[src/rtl/arb_mux_pkg.sv]
// Shared constants for the arb_mux registered N-to-1 multiplexer.
package arb_mux_pkg;
  localparam logic MODE_SEL = 1'b0;
  localparam logic MODE_RR  = 1'b1;
endpackage

[src/rtl/arb_mux_rr_pick.sv]
// Round-robin picker: rotate the request vector so the search starts after
// rr_ptr, priority-encode the lowest request, then map back to a channel index.
module arb_mux_rr_pick #(
  parameter int NUM_CH = 4,
  localparam int SEL_W = $clog2(NUM_CH)
) (
  input  logic [NUM_CH-1:0] in_valid,
  input  logic [SEL_W-1:0]  rr_ptr,
  output logic [SEL_W-1:0]  grant,
  output logic              grant_valid
);

  // Modular add that stays correct for non-power-of-two channel counts.
  function automatic logic [SEL_W-1:0] wrap_add(input logic [SEL_W-1:0] a, input int b);
    int s;
    s = int'(a) + b;
    if (s >= NUM_CH) s = s - NUM_CH;
    return SEL_W'(s);
  endfunction

  logic [NUM_CH-1:0] rot;
  logic [SEL_W-1:0]  start_idx;
  logic [SEL_W-1:0]  pos;
  logic              pos_valid;

  always_comb begin
    start_idx = wrap_add(rr_ptr, 1);
    rot       = '0;
    for (int i = 0; i < NUM_CH; i++) begin
      rot[i] = in_valid[wrap_add(start_idx, i)];
    end
    pos       = '0;
    pos_valid = 1'b0;
    // Descending scan leaves the lowest set position as the final winner.
    for (int i = NUM_CH - 1; i >= 0; i--) begin
      if (rot[i]) begin
        pos       = SEL_W'(i);
        pos_valid = 1'b1;
      end
    end
    grant       = wrap_add(start_idx, int'(pos));
    grant_valid = pos_valid;
  end

endmodule

[src/rtl/arb_mux.sv]
// Registered N-to-1 mux with explicit-select or round-robin arbitration and a
// single output register that can drain and refill in the same cycle.
module arb_mux
  import arb_mux_pkg::*;
#(
  parameter int WIDTH  = 32,
  parameter int NUM_CH = 4,
  localparam int SEL_W = $clog2(NUM_CH)
) (
  input  logic                    clk,
  input  logic                    rst_n,
  input  logic                    mode,
  input  logic [SEL_W-1:0]        sel,
  input  logic [NUM_CH*WIDTH-1:0] in_data,
  input  logic [NUM_CH-1:0]       in_valid,
  output logic [NUM_CH-1:0]       in_ready,
  output logic [WIDTH-1:0]        out_data,
  output logic [SEL_W-1:0]        out_ch,
  output logic                    out_valid,
  input  logic                    out_ready
);

  // Handshake: a word moves on in_valid[k] & in_ready[k]; the output word
  // moves on out_valid & out_ready. in_ready is one-hot on the granted channel.

  logic [WIDTH-1:0] out_data_q, out_data_d;
  logic [SEL_W-1:0] out_ch_q, out_ch_d;
  logic             out_valid_q, out_valid_d;
  logic [SEL_W-1:0] rr_ptr_q, rr_ptr_d;

  logic [SEL_W-1:0] rr_grant, grant;
  logic             rr_grant_valid, sel_hit, grant_valid;
  logic             can_load, xfer;
  logic [WIDTH-1:0] grant_data;

  arb_mux_rr_pick #(.NUM_CH(NUM_CH)) u_rr_pick (
    .in_valid    (in_valid),
    .rr_ptr      (rr_ptr_q),
    .grant       (rr_grant),
    .grant_valid (rr_grant_valid)
  );

  always_comb begin
    // Compare-based lookup so an out-of-range sel simply matches nothing.
    sel_hit = 1'b0;
    for (int k = 0; k < NUM_CH; k++) begin
      if (sel == SEL_W'(k)) sel_hit = in_valid[k];
    end

    if (mode == MODE_RR) begin
      grant       = rr_grant;
      grant_valid = rr_grant_valid;
    end else begin
      grant       = sel;
      grant_valid = sel_hit;
    end

    can_load   = !out_valid_q || out_ready;
    xfer       = grant_valid && can_load;
    in_ready   = '0;
    grant_data = '0;
    for (int k = 0; k < NUM_CH; k++) begin
      if (grant == SEL_W'(k)) begin
        grant_data  = in_data[k*WIDTH +: WIDTH];
        in_ready[k] = xfer;
      end
    end

    out_data_d  = out_data_q;
    out_ch_d    = out_ch_q;
    out_valid_d = out_valid_q;
    rr_ptr_d    = rr_ptr_q;
    if (xfer) begin
      out_data_d  = grant_data;
      out_ch_d    = grant;
      out_valid_d = 1'b1;
      rr_ptr_d    = grant;
    end else if (out_ready) begin
      out_valid_d = 1'b0;
    end
  end

  always_ff @(posedge clk or negedge rst_n) begin
    if (!rst_n) begin
      out_data_q  <= '0;
      out_ch_q    <= '0;
      out_valid_q <= 1'b0;
      rr_ptr_q    <= SEL_W'(NUM_CH - 1);
    end else begin
      out_data_q  <= out_data_d;
      out_ch_q    <= out_ch_d;
      out_valid_q <= out_valid_d;
      rr_ptr_q    <= rr_ptr_d;
    end
  end

  assign out_data  = out_data_q;
  assign out_ch    = out_ch_q;
  assign out_valid = out_valid_q;

endmodule

[config.mk]
export PLATFORM = ihp-sg13g2
export DESIGN_NAME = arb_mux
export DESIGN_NICKNAME = d
export VERILOG_FILES = /design/src/rtl/arb_mux_pkg.sv /design/src/rtl/arb_mux_rr_pick.sv /design/src/rtl/arb_mux.sv
export SDC_FILE = /design/constraint.sdc
export NUM_CORES = 1
export LEC_CHECK = 0
export ABC_AREA = 1
export ABC_CLOCK_PERIOD_IN_PS = 1800
export BUFFER_PORTS_ARGS = -buffer_cell sg13g2_buf_2
export CAP_MARGIN = 30
export CORE_ASPECT_RATIO = 1.75
export CORE_MARGIN = 22
export CORE_UTILIZATION = 40
export DETAILED_ROUTE_END_ITERATION = 7
export GPL_TIMING_DRIVEN = 0
export PLACE_DENSITY = 0.68
export SLEW_MARGIN = 20
export SYNTH_ARGS = -nofsm -noshare
export SYNTH_HDL_FRONTEND = slang
export SYNTH_HIERARCHICAL = 1
export SYNTH_SLANG_ARGS = --single-unit
[constraint.sdc]
create_clock -name clk -period 1.8 [get_ports clk]
set_input_delay 0.09 -clock clk [delete_from_list [all_inputs] [get_ports clk]]
set_output_delay 0.09 -clock clk [all_outputs]
set_load 0.02 [all_outputs]
[ihp-sg13g2_excerpts/config.mk]
# Excerpt of ihp-sg13g2/config.mk
# A value set with ?= is a default, which the design's own settings replace.
export DONT_USE_CELLS += \
sg13g2_lgcp_1 \
sg13g2_sighold \
sg13g2_slgcp_1 \
sg13g2_dfrbp_2
export CORE_MARGIN ?= 17.5
export PLACE_DENSITY ?= 0.65
export MIN_ROUTING_LAYER    ?= Metal2
export MAX_ROUTING_LAYER    ?= Metal5
[ihp-sg13g2_excerpts/tech.lef]
# Excerpt of ihp-sg13g2/lef/sg13g2_tech.lef
LAYER Metal1
  TYPE ROUTING ;
  DIRECTION HORIZONTAL ;
  PITCH 0.42 ;
  WIDTH 0.16 ;
END Metal1
LAYER Metal2
  TYPE ROUTING ;
  DIRECTION VERTICAL ;
  PITCH 0.48 ;
  WIDTH 0.20 ;
END Metal2
LAYER Metal3
  TYPE ROUTING ;
  DIRECTION HORIZONTAL ;
  PITCH 0.42 ;
  WIDTH 0.20 ;
END Metal3
LAYER Metal4
  TYPE ROUTING ;
  DIRECTION VERTICAL ;
  PITCH 0.48 ;
  WIDTH 0.20 ;
END Metal4
LAYER Metal5
  TYPE ROUTING ;
  DIRECTION HORIZONTAL ;
  PITCH 0.42 ;
  WIDTH 0.20 ;
END Metal5
# Excerpt of ihp-sg13g2/lef/sg13g2_stdcell.lef
SITE CoreSite
  CLASS CORE ;
  SIZE 0.48 BY 3.78 ;
END CoreSite
[ihp-sg13g2_excerpts/setRC.tcl]
# Excerpt of ihp-sg13g2/setRC.tcl
# Resistance in kohm and capacitance in pF, per um of wire. Final timing uses extracted values instead.
set_layer_rc -layer Metal2 -resistance 2.53519E-03 -capacitance 1.69121E-04
set_layer_rc -layer Metal3 -resistance 1.54329E-03 -capacitance 1.82832E-04
set_layer_rc -layer Metal4 -resistance 6.31424E-04 -capacitance 1.66454E-04
set_layer_rc -layer Metal5 -resistance 6.84051E-04 -capacitance 8.57431E-05
set_wire_rc -signal -resistance 2.07259E-03 -capacitance 1.73072E-04
set_wire_rc -clock -resistance 2.48603E-03 -capacitance 1.44812E-04
[ihp-sg13g2_excerpts/cells.lib]
/* An excerpt, not the whole library; the values are those that the flow read. It holds, for a
   selection of cell families, the type with the most total area after synthesis of the first run.
   It also covers part of the worst setup path after layout of the first run. Delay tables are given
   for some arcs of that path. Other cells, attributes and tables are omitted. */
/* ihp-sg13g2/lib/sg13g2_stdcell_typ_1p20V_25C.lib */
library (sg13g2_stdcell_typ_1p20V_25C) {
  delay_model : table_lookup;
  capacitive_load_unit (1,pf);
  leakage_power_unit : "1pW";
  time_unit : "1ns";
  voltage_unit : "1V";
  nom_temperature : 25;
  nom_voltage : 1.2;
  operating_conditions (sg13g2_stdcell_typ_1p20V_25C) {
    process : 1;
    temperature : 25;
    voltage : 1.2;
  }
  lu_table_template (TIMING_DELAY_7x7ds1) {
    variable_1 : input_net_transition;
    variable_2 : total_output_net_capacitance;
  }
  cell (sg13g2_buf_16) {
    area : 45.36;
    pin (X) {
      direction : "output";
      function : "A";
      max_capacitance : 4.8;
      timing () {
        related_pin : "A";
        timing_sense : positive_unate;
        timing_type : combinational;
        cell_fall (TIMING_DELAY_7x7ds1) {
          index_1 ("0.0186, 0.0966, 0.174, 0.3294, 0.6408, 1.263, 2.5074");
          index_2 ("0.001, 0.3744, 0.624, 1.0368, 1.728, 2.88, 4.8");
          values ( \
            "0.0631229, 0.12956, 0.165312, 0.223308, 0.320019, 0.480939, 0.749005", \
            "0.100157, 0.167888, 0.203552, 0.261638, 0.358405, 0.519348, 0.78702", \
            "0.124746, 0.194519, 0.230303, 0.288416, 0.385101, 0.546034, 0.813954", \
            "0.160312, 0.234926, 0.270804, 0.328902, 0.425571, 0.586231, 0.854067", \
            "0.208986, 0.292811, 0.329244, 0.386726, 0.482565, 0.643289, 0.910704", \
            "0.26891, 0.367907, 0.406347, 0.464199, 0.560185, 0.719694, 0.985989", \
            "0.346639, 0.465055, 0.50836, 0.569306, 0.66554, 0.826143, 1.0922" \
          );
        }
      }
    }
    pin (A) {
      direction : "input";
      capacitance : 0.0170499;
      rise_capacitance : 0.0173358;
      fall_capacitance : 0.016764;
    }
  }
  cell (sg13g2_buf_8) {
    area : 23.5872;
    cell_leakage_power : 692.69;
    pin (X) {
      direction : "output";
      function : "A";
      max_capacitance : 2.4;
    }
    pin (A) {
      direction : "input";
      capacitance : 0.00856578;
      rise_capacitance : 0.00870885;
      fall_capacitance : 0.00842272;
    }
  }
  cell (sg13g2_dfrbpq_1) {
    area : 48.9888;
    cell_leakage_power : 510.516;
    pin (Q) {
      direction : "output";
      function : "IQ";
      max_capacitance : 0.3;
    }
    pin (CLK) {
      direction : "input";
      capacitance : 0.00276968;
      rise_capacitance : 0.00296935;
      fall_capacitance : 0.00253673;
    }
    pin (D) {
      direction : "input";
      capacitance : 0.00141962;
      rise_capacitance : 0.00140953;
      fall_capacitance : 0.00142972;
    }
    pin (RESET_B) {
      direction : "input";
      capacitance : 0.00508666;
      rise_capacitance : 0.00509659;
      fall_capacitance : 0.00507838;
    }
    ff (IQ,IQN) {
      clear : "RESET_B'";
      clocked_on : "CLK";
      next_state : "D";
    }
  }
  cell (sg13g2_inv_1) {
    area : 5.4432;
    cell_leakage_power : 63.0032;
    pin (Y) {
      direction : "output";
      function : "!(A)";
      max_capacitance : 0.3;
    }
    pin (A) {
      direction : "input";
      capacitance : 0.00286745;
      rise_capacitance : 0.0029192;
      fall_capacitance : 0.00281571;
    }
  }
  cell (sg13g2_nand2_1) {
    area : 7.2576;
    cell_leakage_power : 81.2456;
    pin (Y) {
      direction : "output";
      function : "!(A*B)";
      max_capacitance : 0.3;
      timing () {
        related_pin : "A";
        timing_sense : negative_unate;
        timing_type : combinational;
        cell_rise (TIMING_DELAY_7x7ds1) {
          index_1 ("0.0186, 0.0966, 0.174, 0.3294, 0.6408, 1.263, 2.5074");
          index_2 ("0.001, 0.0234, 0.039, 0.0648, 0.108, 0.18, 0.3");
          values ( \
            "0.022718, 0.0868603, 0.130096, 0.20142, 0.320847, 0.520133, 0.85146", \
            "0.0437056, 0.129513, 0.174291, 0.246105, 0.365471, 0.565524, 0.89649", \
            "0.0541793, 0.163308, 0.213434, 0.287968, 0.407899, 0.606988, 0.938816", \
            "0.0673349, 0.215685, 0.278617, 0.36541, 0.493274, 0.695091, 1.0268", \
            "0.0822709, 0.29173, 0.37664, 0.49014, 0.644312, 0.865312, 1.20561", \
            "0.0964593, 0.388683, 0.511224, 0.665425, 0.871485, 1.1448, 1.53076", \
            "0.10454, 0.507495, 0.681373, 0.905076, 1.19194, 1.56387, 2.05647" \
          );
        }
      }
    }
    pin (A) {
      direction : "input";
      capacitance : 0.00288593;
      rise_capacitance : 0.00292764;
      fall_capacitance : 0.00284422;
    }
    pin (B) {
      direction : "input";
      capacitance : 0.00297812;
      rise_capacitance : 0.00309603;
      fall_capacitance : 0.0028602;
    }
  }
  cell (sg13g2_nor2b_2) {
    area : 12.7008;
    cell_leakage_power : 219.031;
    pin (Y) {
      direction : "output";
      function : "!(A+!B_N)";
      max_capacitance : 0.6;
      timing () {
        related_pin : "A";
        timing_sense : negative_unate;
        timing_type : combinational;
        cell_rise (TIMING_DELAY_7x7ds1) {
          index_1 ("0.0186, 0.0966, 0.174, 0.3294, 0.6408, 1.263, 2.5074");
          index_2 ("0.001, 0.0468, 0.078, 0.1296, 0.216, 0.36, 0.6");
          values ( \
            "0.0307219, 0.166918, 0.257092, 0.405377, 0.653767, 1.06762, 1.75655", \
            "0.0513053, 0.202243, 0.292557, 0.441398, 0.690123, 1.10406, 1.79484", \
            "0.0617032, 0.235822, 0.327424, 0.476224, 0.724669, 1.13937, 1.82792", \
            "0.0761514, 0.293664, 0.394833, 0.548381, 0.797729, 1.21153, 1.90119", \
            "0.0947806, 0.380969, 0.505954, 0.681406, 0.944173, 1.36145, 2.05083", \
            "0.118572, 0.500238, 0.662401, 0.883606, 1.19224, 1.64553, 2.34493", \
            "0.148311, 0.654464, 0.874507, 1.16672, 1.56439, 2.11179, 2.89584" \
          );
        }
      }
    }
    pin (A) {
      direction : "input";
      capacitance : 0.00567165;
      rise_capacitance : 0.00582798;
      fall_capacitance : 0.00551533;
    }
    pin (B_N) {
      direction : "input";
      capacitance : 0.00268047;
      rise_capacitance : 0.00272502;
      fall_capacitance : 0.00263592;
    }
  }
}
After elaboration in Yosys (flattened, before gate mapping):

Cells that the tools add are included.

* muxes and demuxes: 38
* eq/ne operators: 6
* reduce and logical (&&, ||, !) cells: 6
* $lt $le $gt $ge: 10
* $add $sub $neg: 11

Operator list (number)
* 32-bit two-way mux: 4
* 2-bit two-way mux: 11
* 1-bit two-way mux: 19
* 3-bit greater-or-equal comparator (second input constant): 5
* 2-bit by 3-bit less-than comparator with 1-bit output (second input constant): 4
* 2-bit by 1-bit subtractor with 2-bit output (second input constant): 6
* 1-bit binary-select mux with 2-bit select: 4
* 2-bit == test (second input constant): 4
* 2-bit by 1-bit adder with 3-bit output (second input constant): 2
* 2-bit by 2-bit adder with 3-bit output (second input constant): 2
* 2-bit by 1-bit == test with 1-bit output (second input constant): 2
* 2-bit logical NOT: 2
* 2-bit by 2-bit adder with 3-bit output: 1
* 2-bit by 3-bit greater-or-equal comparator with 1-bit output (second input constant): 1
* 2-bit nonzero test: 1
* 1-bit logical AND: 1
* 1-bit logical NOT: 1
* 1-bit logical OR: 1

* output and inout port bits: 39
* register bits after elaboration: 37

Logic depth before layout (Yosys ltp):

Gate-level depths: netlist of the first run.

* depth in word-level cells: 21
* depth in mapped cells: 23
* mapped depth without buffers: 21

Hierarchy:

Netlist of the first run, hierarchy kept.

Modules (own cells, without submodules)
* arb_mux: sequential area each 1812.6 um^2, cells an instance 427, times used 1, area each 5533.9 um^2
* arb_mux_rr_pick: sequential area each 0.0 um^2, cells an instance 64, times used 1, area each 602.4 um^2

Least setup slack after synthesis of the first run:

Ideal clock, no wire load.

* path type: register to register
* start point: register rr_ptr_q[0]
* end point: register out_data_q[10], in the netlist out_data[10]
* arrival time: 1.384 ns
* path slack: 0.299 ns
* data required time: 1.683 ns
* setup time: 0.117 ns
* period minus slack after synthesis: 1.501 ns
* stages on the path, launching flop included: 24
* cells stage by stage: dfrbpq_1 > inv_1 > buf_16 > inv_8 > nand2_2 > nand2_2 > nand2_2 > nand2_2 > nor2_2 > nand2_2 > nand2_1 > nand2_1 > nand2_1 > nand2_1 > inv_1 > nand2_1 > nand2_2 > nand2_2 > buf_8 > nor2b_2 > nor2_1 > nand2_1 > nand2_1 > nand2_1

* cells in the longest elaborated chain, start to end: 21
* elaborated cells on any way between the ends: 50

RTL lines
* start: declaration: RTL line arb_mux.sv:29 `logic [SEL_W-1:0] rr_ptr_q, rr_ptr_d;`
* start signal: assignment: RTL line arb_mux.sv:88 `rr_ptr_q <= SEL_W'(NUM_CH - 1);`
* start signal: assignment: RTL line arb_mux.sv:93 `rr_ptr_q <= rr_ptr_d;`
* 2-bit by 1-bit adder with 3-bit output (*): RTL line arb_mux_rr_pick.sv:16 `s = int'(a) + b;`
* 3-bit greater-or-equal comparator or 2-bit by 1-bit subtractor with 2-bit output (tied branches): RTL line arb_mux_rr_pick.sv:17 `if (s >= NUM_CH) s = s - NUM_CH;`
* 2-bit two-way mux (*): RTL line arb_mux_rr_pick.sv:17
* 2-bit by 2-bit adder with 3-bit output: RTL line arb_mux_rr_pick.sv:16
* 3-bit greater-or-equal comparator or 2-bit by 1-bit subtractor with 2-bit output (tied branches): RTL line arb_mux_rr_pick.sv:17
* 2-bit two-way mux: RTL line arb_mux_rr_pick.sv:17
* 1-bit binary-select mux with 2-bit select: RTL line arb_mux_rr_pick.sv:30 `rot[i] = in_valid[wrap_add(start_idx, i)];`
* 1-bit two-way mux (not written as such): RTL line arb_mux_rr_pick.sv:30
* 2-bit two-way mux (4 in series): RTL line arb_mux_rr_pick.sv:36 `if (rot[i]) begin`
* 2-bit by 2-bit adder with 3-bit output (*): RTL line arb_mux_rr_pick.sv:16
* 3-bit greater-or-equal comparator or 2-bit by 1-bit subtractor with 2-bit output (tied branches): RTL line arb_mux_rr_pick.sv:17
* 2-bit two-way mux (*): RTL line arb_mux_rr_pick.sv:17
* net rr_grant[1]: RTL line arb_mux.sv:31 `logic [SEL_W-1:0] rr_grant, grant;`
* 2-bit two-way mux (*): RTL line arb_mux.sv:50 `if (mode == MODE_RR) begin`
* 2-bit logical NOT: RTL line arb_mux.sv:63 `if (grant == SEL_W'(k)) begin`
* 32-bit two-way mux (3 in series): RTL line arb_mux.sv:63
* 32-bit two-way mux (*): RTL line arb_mux.sv:63
* end signal: assignment: RTL line arb_mux.sv:90 `out_data_q <= out_data_d;`
* end: declaration: RTL line arb_mux.sv:26 `logic [WIDTH-1:0] out_data_q, out_data_d;`

The timed path passes the listed nets; every way through them passes the cells marked *. The select of a mux whose other input is x is not followed.
A chain may end at the register's enable or synchronous reset.

Worst setup path in the final report of the first run:

* start point: register rr_ptr_q[0]
* end point: register out_data_q[9], in the netlist out_data[9]

Same word-level chain as after synthesis.

Use of the excerpt's cells after synthesis of the first run:

Cells by type
* dfrbpq_1: number 37, total area 1812.6 um^2
* nand2_1: number 173, total area 1255.6 um^2
* nor2b_2: number 89, total area 1130.4 um^2
* buf_8: number 17, total area 401.0 um^2
* inv_1: number 14, total area 76.2 um^2
* buf_16: number 1, total area 45.4 um^2
* other types (16): number 160, total area 1415.2 um^2
* all cells: number 491, total area 6136.3 um^2

Cell delays on the worst setup path of the routed design of the first run:

With extracted wires. A load is pins plus wire; the timer also models wire resistance, so a delay can differ from the table's value at that load.

* path type: register to register
* launch clock arrival: 0.1758 ns

Arc by arc
* dfrbpq_2: pins CLK to Q, transitions rise to rise, wire delay to the input 0.0000 ns, slew at the input 0.0285 ns, load 0.0160 pF, arc delay 0.1957 ns, arrival at the output 0.3715 ns
* inv_4: pins A to Y, transitions rise to fall, wire delay to the input 0.0001 ns, slew at the input 0.0454 ns, load 0.0287 pF, arc delay 0.0412 ns, arrival at the output 0.4128 ns
* buf_16: pins A to X, transitions fall to fall, wire delay to the input 0.0005 ns, slew at the input 0.0318 ns, load 0.0602 pF, arc delay 0.0798 ns, arrival at the output 0.4931 ns
* xnor2_1: pins B to Y, transitions fall to fall, wire delay to the input 0.0004 ns, slew at the input 0.0269 ns, load 0.0095 pF, arc delay 0.1099 ns, arrival at the output 0.6034 ns
* nand2_1: pins B to Y, transitions fall to rise, wire delay to the input 0.0001 ns, slew at the input 0.0733 ns, load 0.0068 pF, arc delay 0.0642 ns, arrival at the output 0.6677 ns
* nand2_2: pins B to Y, transitions rise to fall, wire delay to the input 0.0001 ns, slew at the input 0.0493 ns, load 0.0162 pF, arc delay 0.0775 ns, arrival at the output 0.7453 ns
* nor2_2: pins B to Y, transitions fall to rise, wire delay to the input 0.0003 ns, slew at the input 0.0603 ns, load 0.0187 pF, arc delay 0.1016 ns, arrival at the output 0.8472 ns
* nand2_2: pins A to Y, transitions rise to fall, wire delay to the input 0.0001 ns, slew at the input 0.0968 ns, load 0.0137 pF, arc delay 0.0822 ns, arrival at the output 0.9295 ns
* nand2_2: pins A to Y, transitions fall to rise, wire delay to the input 0.0001 ns, slew at the input 0.0627 ns, load 0.0065 pF, arc delay 0.0406 ns, arrival at the output 0.9702 ns
* nand2_2: pins A to Y, transitions rise to fall, wire delay to the input 0.0001 ns, slew at the input 0.0314 ns, load 0.0094 pF, arc delay 0.0503 ns, arrival at the output 1.0206 ns
* nand2_2: pins A to Y, transitions fall to rise, wire delay to the input 0.0001 ns, slew at the input 0.0416 ns, load 0.0067 pF, arc delay 0.0350 ns, arrival at the output 1.0557 ns
* nand2_2: pins B to Y, transitions rise to fall, wire delay to the input 0.0001 ns, slew at the input 0.0301 ns, load 0.0196 pF, arc delay 0.0781 ns, arrival at the output 1.1339 ns
* inv_2: pins A to Y, transitions fall to rise, wire delay to the input 0.0004 ns, slew at the input 0.0697 ns, load 0.0065 pF, arc delay 0.0383 ns, arrival at the output 1.1726 ns
* nand2_2: pins A to Y, transitions rise to fall, wire delay to the input 0.0001 ns, slew at the input 0.0296 ns, load 0.0119 pF, arc delay 0.0553 ns, arrival at the output 1.2279 ns
* nand2_2: pins A to Y, transitions fall to rise, wire delay to the input 0.0002 ns, slew at the input 0.0522 ns, load 0.0212 pF, arc delay 0.0620 ns, arrival at the output 1.2902 ns
* nand2_2: pins A to Y, transitions rise to fall, wire delay to the input 0.0004 ns, slew at the input 0.0587 ns, load 0.0268 pF, arc delay 0.1008 ns, arrival at the output 1.3913 ns
* buf_2: pins A to X, transitions fall to fall, wire delay to the input 0.0004 ns, slew at the input 0.0939 ns, load 0.0145 pF, arc delay 0.1145 ns, arrival at the output 1.5061 ns
* buf_8: pins A to X, transitions fall to fall, wire delay to the input 0.0002 ns, slew at the input 0.0361 ns, load 0.0495 pF, arc delay 0.0880 ns, arrival at the output 1.5944 ns
* buf_16: pins A to X, transitions fall to fall, wire delay to the input 0.0003 ns, slew at the input 0.0332 ns, load 0.0800 pF, arc delay 0.0837 ns, arrival at the output 1.6784 ns
* nor2b_2: pins A to Y, transitions fall to rise, wire delay to the input 0.0006 ns, slew at the input 0.0302 ns, load 0.0103 pF, arc delay 0.0619 ns, arrival at the output 1.7408 ns
* nor2_2: pins B to Y, transitions rise to fall, wire delay to the input 0.0002 ns, slew at the input 0.0597 ns, load 0.0060 pF, arc delay 0.0383 ns, arrival at the output 1.7793 ns
* nand2_1: pins A to Y, transitions fall to rise, wire delay to the input 0.0001 ns, slew at the input 0.0277 ns, load 0.0038 pF, arc delay 0.0336 ns, arrival at the output 1.8130 ns
* nand2_1: pins A to Y, transitions rise to fall, wire delay to the input 0.0000 ns, slew at the input 0.0311 ns, load 0.0060 pF, arc delay 0.0552 ns, arrival at the output 1.8682 ns
* nand2_1: pins A to Y, transitions fall to rise, wire delay to the input 0.0001 ns, slew at the input 0.0655 ns, load 0.0020 pF, arc delay 0.0388 ns, arrival at the output 1.9071 ns

* arrival time: 1.9071 ns
* data required time: 1.8602 ns
* path slack: -0.0468 ns

==> run_results.csv, run 1 <==
group,metric,value,unit
timing,report.final.slew_viol_count,0,
drt,post_drt_wl_per_cell,27.8,µm
power,clock_power_share,8.9,%
grt,antenna_found_initial,0,
logic_synthesis,ys_seq_elements,37,
grt,grt_pass1_wl,29000,µm
logic_synthesis,synth_top_area_share,29.5,%
power,p_per_area,751,nW/µm²
worst_setup_path,crit_path_start_kind,"flip-flop",
clock_tree,cts_tree,"done",
floorplan,pin_count,177,
timing,fin_crit,1.85,ns
drt,drtPass1Iterations,4,
final_layout,nFillCells,875,
worst_setup_path,setup.worst_path.start,"rr_ptr_q[0]",
drt,wl_metal3,7620,µm
logic_synthesis,ys_types,22,
floorplan,tap_cells,0,
drt,drt_iter0_markers,188,
floorplan,die_y,208,µm
worst_setup_path,slowest_stage,"dfrbpq_2",
final_layout,final_util,59.9,%
floorplan,coreArea,15100,µm²
grt,grt_max_degree,9,
worst_setup_path,arrival,1.91,ns
clock_tree,clkTransAtPathRegs,0.03,ns
drt,wl_metal4,1010,µm
drt,wl_metal2,11900,µm
timing,drv_fanout,0,
floorplan,dieWidth,138,µm
placement,placedCellCount,694,
timing,min_period_over_period,103,%
final_layout,nets,876,
placement,place_hpwl,17100,µm
drt,ant_nets,0,
timing,fin_ws,-0.0469,ns
grt,grt_use_total,9.75,%
power,p_leak,455,nW
timing,fin_skew,0.00248,ns
run,max-cap-violations,0,
logic_synthesis,synth_area_leaders,"dfrbpq_1 30%, nand2_1 20%, nor2b_2 18%",
logic_synthesis,netlist_instances,491,
power,p_int,4.17,mW
final_layout,final_cells,739,
grt,first_global_vias,3726,
floorplan,start_util,40.5,%
status,violations,"negative setup slack",
worst_setup_path,cpMostUsedCell,"nand2_2",
power,p_switching,2.65,mW
clock_tree,hold_buffers,0,
logic_synthesis,synth_area,6140,µm²
power,power_switching_share,38.8,%
clock_tree,worstSkewPairLatency,0.18,ns
timing,hold_violations,0,
placement,port_buffers,176,
drt,wirelength,20600,µm
final_layout,antenna_cells,0,
timing,rsz0062_at_grt,"yes",
worst_setup_path,path_class,"flip-flop to flip-flop",
floorplan,dieArea,28600,µm²
worst_setup_path,end_kind,"flip-flop",
power,ir_worst_vdd,11.7,mV
drt,drc_errors,0,
clock_tree,clock-sinks,37,
worst_hold_path,min_from,"out_ready",
clock_tree,cts_root_buf,"buf_8",
drt,vias_per_cell,5.15,
grt,grt_overflow,0,
logic_synthesis,ys_seq_area_share,29.5,%
worst_setup_path,cp_cell_sequence,"inv_4 > buf_16 > xnor2_1 > nand2_1 > nand2_2 > nor2_2 > nand2_2 > nand2_2 > nand2_2 > nand2_2 > nand2_2 > inv_2 > nand2_2 > nand2_2 > nand2_2 > buf_2 > buf_8 > buf_16 > nor2b_2 > nor2_2 > nand2_1 > nand2_1 > nand2_1",
power,p_seq_share,25.6,%
timing,finalSetupViolCount,15,
worst_setup_path,cp_max_fo,8,
logic_synthesis,post-synth-top-area-cell,"dfrbpq_1",
worst_hold_path,hold_path_class,"primary input to flip-flop",
clock_tree,htreeDepth,3,
logic_synthesis,avgSynthCellArea,12.5,µm²
timing,worst_pin_slew,0.257,ns
worst_setup_path,r2r-start,"rr_ptr_q[0]",
worst_setup_path,path_delay_family,"simple AND/OR/NAND/NOR gates",
logic_synthesis,ys_warn_count,4,
floorplan,fp-row-count,43,
final_layout,drive_above_1_share,55.5,%
timing,max_freq,541,MHz
drt,vias,3809,
clock_tree,clock_path_buffers,2,
clock_tree,cts_buffers,9,
timing,slew_headroom,89.7,%
final_layout,synthToLayoutAreaGrowth,47.8,%
worst_setup_path,cp_slowest_stage_delay,0.20,ns
worst_setup_path,required,1.86,ns
status,outcome,"finished, violations left",
placement,place_ws,-0.565,ns
timing,hold_ws,0.0745,ns
power,power_frac_comb,65.5,%
logic_synthesis,synth_nets,629,
placement,gp_congestion,0.609,
worst_setup_path,cp.buffers_inverters,6,
[cells in the mapped netlist]
cell type / number
nor2_2: 1
inv_4: 2
buf_4: 2
dfrbpq_1: 37
nor2b_2: 89
inv_2: 2
inv_1: 14
nor2b_1: 39
o21ai_1: 5
nor2_1: 68
xor2_1: 1
buf_2: 2
a22oi_1: 1
xnor2_1: 2
buf_16: 1
inv_8: 1
nand2b_1: 1
a21oi_1: 1
buf_8: 17
nand2_1: 173
nand3_1: 6
nand2_2: 26
[path summary, 6_finish.rpt]
path	end	slack [ns]	cells past startpoint
setup / recovery	out_data[9]	-0.05	23
hold / removal	out_valid	0.07	2
setup reg to reg	out_data[9]	-0.05	23
hold reg to reg	out_data[2]	0.29	2
max in group asynchronous	out_data[13]	0.85	4
min in group asynchronous	rr_ptr_q[0]	0.34	2
[per-layer routing]
layer   vias to the layer above  part of all wire (%)  global-route usage (%)
Metal3                      126                    37                    12.5
Metal4                        0                   4.9                   0.269
Metal2                     1689                    58                    28.7
Metal1                     1994                     -                       -
Metal5                        -                     0                       0
[layout by cell type (no fill, tap or decap)]
cell type,synthesis,routed
nor2b_2,89,99
inv_8,1,1
dfrbpq_1,37,35
buf_2,2,187
inv_1,14,14
nor2_2,1,20
nand2b_1,1,1
a21oi_1,1,1
dfrbpq_2,0,2
buf_8,17,38
nor2b_1,39,29
xnor2_1,2,2
a22oi_1,1,1
buf_16,1,8
buf_1,0,31
nand2_1,173,154
inv_2,2,4
inv_4,2,3
nand3_1,6,6
buf_4,2,3
xor2_1,1,1
nor2_1,68,49
nand2_2,26,45
o21ai_1,5,5
[power groups by stage]
stage	clock (mW)	combinational (mW)	sequential (mW)
after floorplan	0	2.17	1.91
after global placement	0	3.23	1.74
after detailed placement	0	3.48	1.74
after CTS	0.614	3.94	1.74
after global routing	0.648	4.82	1.77
final	0.609	4.46	1.75
[timing repair]
action,in CTS,in global routing
setup buffers,26,11
pin swaps,13,24
endpoints found under the setup margin,41,39
resized for setup,56,68
[final cells by class]
type | instances | area, µm² | share of cell area (%)
Buffer | 21 | 457 | 5.04
Clock buffer | 9 | 212 | 2.34
Clock inverter | 3 | 16.3 | 0.180
Inverter | 19 | 140 | 1.54
Multi-Input combinational cell | 413 | 3870 | 42.7
Sequential cell | 37 | 1820 | 20.0
Timing Repair Buffer | 237 | 2550 | 28.2
[kinds of logic after synthesis]
logic type	share of synthesized area [%]
flops	29.5
buf+inv	10.2
compound gates	1.06
xor+xnor	0.710
simple gates	58.5
[flip-flops by register name (all words and copies together), names as in the netlist]
| register | flops |
|---|---|
| out_data | 32 |
| out_ch | 2 |
| rr_ptr_q | 2 |
| out_valid | 1 |
[per-stage QoR]
| step | TNS (ns) | instance area, µm² | total power [mW] |
|---|---|---|---|
| 2_1_floorplan | 0 | 6140 | 4.08 |
| 3_3_place_gp | 0 | 7730 | 4.97 |
| 5_1_grt | -4.87 | 9070 | 7.24 |
| 6_report | -0.287 | 9070 | 6.81 |
| 3_5_place_dp | -19.60 | 7930 | 5.22 |
| 4_1_cts | -0.0297 | 8610 | 6.30 |
No activity file was read; power rests on OpenSTA's default activity.
==> run 2, diff against run 1 <==
- PLACE_DENSITY: 0.68 -> 0.69
- SYNTH_HIERARCHICAL: 1 -> default
==> run_results.csv, run 2 <==
group,metric,value,unit
power,p_seq_share,24.5,%
drt,vias,4440,
clock_tree,clock-sinks,37,
final_layout,nets,868,
grt,antenna_found_initial,0,
drt,ant_nets,0,
timing,hold_violations,0,
timing,tns,-2.79,ns
status,violations,"negative setup slack",
worst_setup_path,crit_path_start_kind,"flip-flop",
timing,worst_pin_slew,0.273,ns
timing,drv_fanout,0,
worst_setup_path,slowest_stage,"dfrbpq_2",
final_layout,antenna_cells,0,
clock_tree,clock_path_buffers,2,
final_layout,final_cell_mix,"200 x buf_2, 79 x nor2_1, 78 x nand3_1",
clock_tree,htreeDepth,3,
floorplan,die_y,203,µm
drt,drtPass1Iterations,5,
run,max-cap-violations,0,
logic_synthesis,synth_area,5750,µm²
floorplan,dieArea,27300,µm²
final_layout,synthToLayoutAreaGrowth,58.5,%
logic_synthesis,synthTopCellsByCount,"86 x nor2_1, 78 x nand3_1, 61 x nand4_1",
floorplan,fp-row-count,41,
final_layout,final_cells,731,
placement,place_hpwl,18200,µm
logic_synthesis,synth_area_leaders,"dfrbpq_1 32%, nand3_1 12%, nand4_1 12%",
timing,rsz0062_at_grt,"yes",
power,ir_worst_vdd,10.4,mV
grt,grt_pass1_wl,32200,µm
grt,grt_max_degree,9,
timing,finalSetupViolCount,37,
timing,slew_headroom,89.1,%
timing,fin_ws,-0.179,ns
logic_synthesis,ys_seq_elements,37,
placement,port_buffers,175,
logic_synthesis,synth_most_common_cell,"nor2_1",
worst_setup_path,cp_slowest_stage_delay,0.20,ns
timing,fin_skew,0.00385,ns
power,clock_power_share,8.3,%
final_layout,largest_reg_flops,32,
clock_tree,worstSkewPairLatency,0.18,ns
placement,placedCellCount,693,
power,p_int,4.64,mW
clock_tree,clkTransAtPathRegs,0.03,ns
logic_synthesis,netlist_instances,475,
grt,grt_overflow,0,
floorplan,dieWidth,135,µm
clock_tree,cts_root_buf,"buf_8",
final_layout,final_common_cell,"buf_2",
grt,grt_use_total,11.2,%
logic_synthesis,synth_nets,613,
power,power_switching_share,37.4,%
timing,min_period_over_period,110,%
worst_setup_path,required,1.86,ns
clock_tree,cts_buffers,9,
placement,gp_congestion,0.613,
power,power_frac_comb,67.2,%
status,outcome,"finished, violations left",
timing,report.final.slew_viol_count,0,
clock_tree,cts_tree,"done",
placement,place_area,7650,µm²
final_layout,drive_above_1_share,39.8,%
floorplan,tap_cells,0,
power,p_per_area,813,nW/µm²
timing,max_freq,505,MHz
drt,drt_iter0_markers,363,
power,p_switching,2.77,mW
logic_synthesis,ys_seq_area_share,31.5,%
logic_synthesis,avgSynthCellArea,12.1,µm²
floorplan,coreArea,14000,µm²
logic_synthesis,post-synth-top-area-cell,"dfrbpq_1",
clock_tree,hold_buffers,0,
worst_setup_path,path_class,"flip-flop to flip-flop",
logic_synthesis,synth_top_area_share,31.5,%
logic_synthesis,ys_warn_count,1,
worst_setup_path,cp_cell_sequence,"buf_8 > buf_16 > xnor2_1 > nand2_1 > nand2_2 > nor2_2 > buf_2 > nand3_1 > nand2_2 > nand2_2 > nand3_1 > buf_4 > nand2_2 > buf_8 > buf_16 > buf_8 > buf_16 > nand3_1 > nand3_1 > nor2_1 > nor2_1",
logic_synthesis,ys_types,23,
final_layout,final_area,9120,µm²
logic_synthesis,synth_ff_type,"dfrbpq_1",
worst_setup_path,end_kind,"flip-flop",
drt,drc_errors,0,
drt,wirelength,22500,µm
grt,first_global_vias,4237,
worst_setup_path,arrival,2.04,ns
power,p_leak,382,nW
worst_setup_path,cp_max_fo,8,
worst_hold_path,hold_path_class,"primary input to flip-flop",
drt,post_drt_wl_per_cell,30.8,µm
drt,vias_per_cell,6.07,
floorplan,pin_count,177,
floorplan,start_util,41.1,%
timing,fin_crit,1.98,ns
## run 2: worst max-delay path, delay by kind of cell, from the launching register on
family	cells	cell delay, ns
flip-flops	1	0.20
XOR/XNOR	1	0.12
buffers and inverters	8	0.69
AND/OR/NAND/NOR	12	0.82
## run 2: logic make-up (layout without fill, tap and decap cells)
group                     count (synthesis)  in the layout  share of synthesized area (%)
AOI/OAI and AO/OA                        35             35                           5.74
xor gates and xnor gates                  4              4                           1.01
buffers and inverters                    81            337                           13.2
DFF                                      37             37                           31.5
and+or+nand+nor                         318            318                           48.6
## run 2: cell type report
| class | instances | area [µm²] |
|---|---|---|
| repair buffers | 246 | 2880 |
| clock buffers | 9 | 212 |
| multi-input cells | 357 | 3220 |
| plain buffers | 42 | 753 |
| clock inverters | 3 | 16.3 |
| flip-flops and latches | 37 | 1810 |
| fillers | 761 | 4870 |
| inverters | 37 | 221 |
## run 2: routing by layer
layer   vias up  GRT usage, %  wire [µm]
Metal1     2145             -          -
Metal2     2028          31.1      12100
Metal3      265          14.8       8630
Metal4        2         0.727       1790
Metal5        -             0         14
## run 2: timing repair
action | 4_1_cts | 5_1_grt
setup buffers | 21 | 9
setup endpoints to repair | 41 | 41
hold endpoints to repair | 0 | 0
gates resized for setup | 88 | 50
pin swaps | 37 | 37
## run 2: final timing paths
kind | startpoint | slack [ns] | to | cells past startpoint
max | rr_ptr_q[0] | -0.18 | out_data[25] | 21
min | out_ready | 0.14 | out_valid | 3
max reg2reg | rr_ptr_q[0] | -0.18 | out_data[25] | 21
min reg2reg | out_data[16] | 0.30 | out_data[16] | 2
max in group asynchronous | rst_n | 1.06 | out_data[1] | 3
min in group asynchronous | rst_n | 0.40 | out_data[21] | 2
## run 2: power groups by stage
stage                     registers [mW]  clock network (mW)  logic, mW
final                               1.82               0.613       4.98
after detailed placement            1.82                   0       3.51
after floorplan                     2.02                   0       2.07
after CTS                           1.82               0.621       4.42
after global routing                1.85               0.665       5.34
after global placement              1.81                   0       3.26
## run 2: per-stage QoR
stage                     power [mW]  worst slack (ns)  hold slack (ns)  util, %
after floorplan                 4.09             0.252            0.187        -
after global placement          5.07           -0.0131            0.294     52.5
after detailed placement        5.33            -0.646            0.298     54.7
after CTS                       6.86            -0.123            0.126     62.1
after global routing            7.85            -0.306            0.126     65.2
final                           7.42            -0.179            0.135     65.2
==> run 3, diff against run 2 <==
- BUFFER_PORTS_ARGS: -buffer_cell sg13g2_buf_2 -> default
- CELL_PAD_IN_SITES_DETAIL_PLACEMENT: default -> 2
- CELL_PAD_IN_SITES_GLOBAL_PLACEMENT: default -> 2
- CORE_UTILIZATION: 40 -> 35
- DONT_BUFFER_PORTS: default -> 1
- PLACE_DENSITY: 0.69 -> 0.81
==> run_results.csv, run 3 (synthesis results as in run 2) <==
group,metric,value,unit
drt,ant_nets,0,
final_layout,seqCellArea,1810,µm²
clock_tree,worstSkewPairLatency,0.18,ns
final_layout,final_cell_mix,"78 x nand3_1, 73 x nor2_1, 61 x nand4_1",
floorplan,fp-row-count,44,
placement,port_buffers,0,
worst_setup_path,cp_max_fo,7,
timing,fin_skew,0.00794,ns
clock_tree,clock-sinks,37,
final_layout,drive_above_1_share,22.8,%
power,power_switching_share,38.7,%
drt,drt_iter0_markers,250,
clock_tree,clock_path_buffers,2,
clock_tree,cts_buffers,9,
worst_setup_path,reg2regPathDepth,22,
floorplan,pin_count,177,
worst_setup_path,reg2reg_setup_slack,-0.33,ns
placement,place_ws,-0.755,ns
worst_setup_path,path_class,"flip-flop to flip-flop",
grt,grt_overflow,0,
drt,post_drt_wl_per_cell,43.4,µm
timing,drv_fanout,0,
clock_tree,htreeDepth,3,
clock_tree,cts_tree,"done",
drt,vias,3904,
worst_setup_path,worstReg2RegEnd,"out_data[2]",
worst_hold_path,hold_path_class,"primary input to async pin",
final_layout,multi_input_area,3260,µm²
timing,hold_violations,0,
final_layout,final_util,49.4,%
floorplan,start_util,35.9,%
worst_setup_path,slowest_stage,"dfrbpq_2",
worst_setup_path,cp.buffers_inverters,9,
worst_setup_path,crit_path_start_kind,"flip-flop",
clock_tree,clkTransAtPathRegs,0.03,ns
grt,antenna_found_initial,0,
run,max-cap-violations,0,
timing,max_freq,469,MHz
clock_tree,cts_root_buf,"buf_8",
grt,grt_max_degree,38,
power,p_switching,3.02,mW
worst_setup_path,end_kind,"flip-flop",
floorplan,die_y,214,µm
power,clock_power_share,8.1,%
worst_setup_path,r2r-start,"rr_ptr_q[0]",
drt,drc_errors,0,
final_layout,antenna_cells,0,
final_layout,largest_reg_flops,32,
grt,grt_pass1_wl,34000,µm
power,ir_worst_vdd,8.29,mV
floorplan,dieWidth,141,µm
floorplan,coreArea,16000,µm²
power,p_per_area,983,nW/µm²
worst_setup_path,cp_cell_sequence,"buf_8 > buf_16 > xnor2_1 > nand2_1 > nand2_2 > nor2_2 > buf_2 > nand3_1 > nand2_1 > nand2_1 > nand3_1 > buf_4 > nand2_2 > buf_8 > buf_16 > buf_16 > buf_16 > buf_2 > nand3_1 > nand3_1 > nor2b_1 > nor2b_1",
power,p_leak,559,nW
timing,min_period_over_period,118,%
timing,fin_crit,2.13,ns
timing,report.final.slew_viol_count,0,
power,p_seq_share,27.3,%
placement,place_area,6030,µm²
floorplan,dieArea,30100,µm²
timing,slew_headroom,90.7,%
grt,first_global_vias,3984,
timing,worst_pin_slew,0.233,ns
worst_setup_path,cp_slowest_stage_delay,0.20,ns
placement,gp_congestion,0.577,
final_layout,final_area,7930,µm²
power,power_frac_comb,64.6,%
drt,wirelength,25100,µm
final_layout,nets,715,
drt,drtPass1Iterations,4,
worst_setup_path,path_delay_family,"simple AND/OR/NAND/NOR gates",
final_layout,nFillCells,1087,
power,p_int,4.77,mW
final_layout,synthToLayoutAreaGrowth,37.7,%
grt,grt_use_total,10.9,%
placement,place_hpwl,18600,µm
worst_setup_path,required,1.86,ns
status,outcome,"finished, violations left",
status,violations,"negative setup slack",
timing,rsz0062_at_grt,"yes",
timing,fin_ws,-0.332,ns
timing,finalSetupViolCount,41,
drt,vias_per_cell,6.75,
worst_setup_path,arrival,2.19,ns
final_layout,final_common_cell,"nand3_1",
floorplan,tap_cells,0,
==> run 3: what timing repair did <==
action / in CTS / in global routing
pin swaps: 64 / 45
resized for setup: 119 / 44
setup buffers: 53 / 13
hold buffers: 0 / 1
gates cloned: 0 / 0
hold endpoints to repair: 0 / 1
endpoints found under the setup margin: 40 / 41
==> run 3: layout make-up <==
type	count	share of cell area (%)
plain buffers	40	9.20
repair buffers	95	21.1
clock buffers	9	2.68
flip-flops and latches	37	22.9
clock inverters	3	0.206
inverters	37	2.79
multi-input cells	357	41.1
==> run 3: worst max-delay path by stage <==
stage / startpoint / endpoint / slack (ns) / cells past startpoint
final: rr_ptr_q[0] / out_data[2] / -0.33 / 22
after floorplan: rr_ptr_q[0] / out_data[7] / 0.25 / 17
after detailed placement: rr_ptr_q[0] / out_data[18] / -0.75 / 21
after CTS: rr_ptr_q[0] / in_ready[2] / -0.09 / 18
after global placement: rr_ptr_q[0] / out_data[0] / -0.05 / 12
after global routing: rr_ptr_q[0] / out_data[15] / -0.45 / 22
==> run 3: layer usage <==
| layer | up-vias | track usage, % | wire length (µm) |
|---|---|---|---|
| Metal3 | 104 | 14.7 | 9700 |
| Metal4 | 0 | 0.607 | 1020 |
| Metal5 | - | 0 | 0 |
| Metal1 | 1842 | - | - |
| Metal2 | 1958 | 30.3 | 14300 |
==> run 3: power by group through the flow <==
stage	registers (mW)	logic [mW]	clock network (mW)
final	2.13	5.03	0.631
after floorplan	2.02	2.07	0
after global routing	2.17	5.39	0.666
after CTS	2.14	4.56	0.637
after global placement	2.14	2.65	0
after detailed placement	2.14	2.95	0
==> run 3: metrics by stage <==
stage	total power, mW	std cells	setup TNS [ns]	hold slack, ns
after global placement	4.79	475	-0.889	0.206
after floorplan	4.09	475	0	0.187
after CTS	7.33	571	-1.36	0.0136
after global routing	8.23	578	-13.09	0.0121
after detailed placement	5.09	513	-24.17	0.208
final	7.79	578	-6.79	0.0145
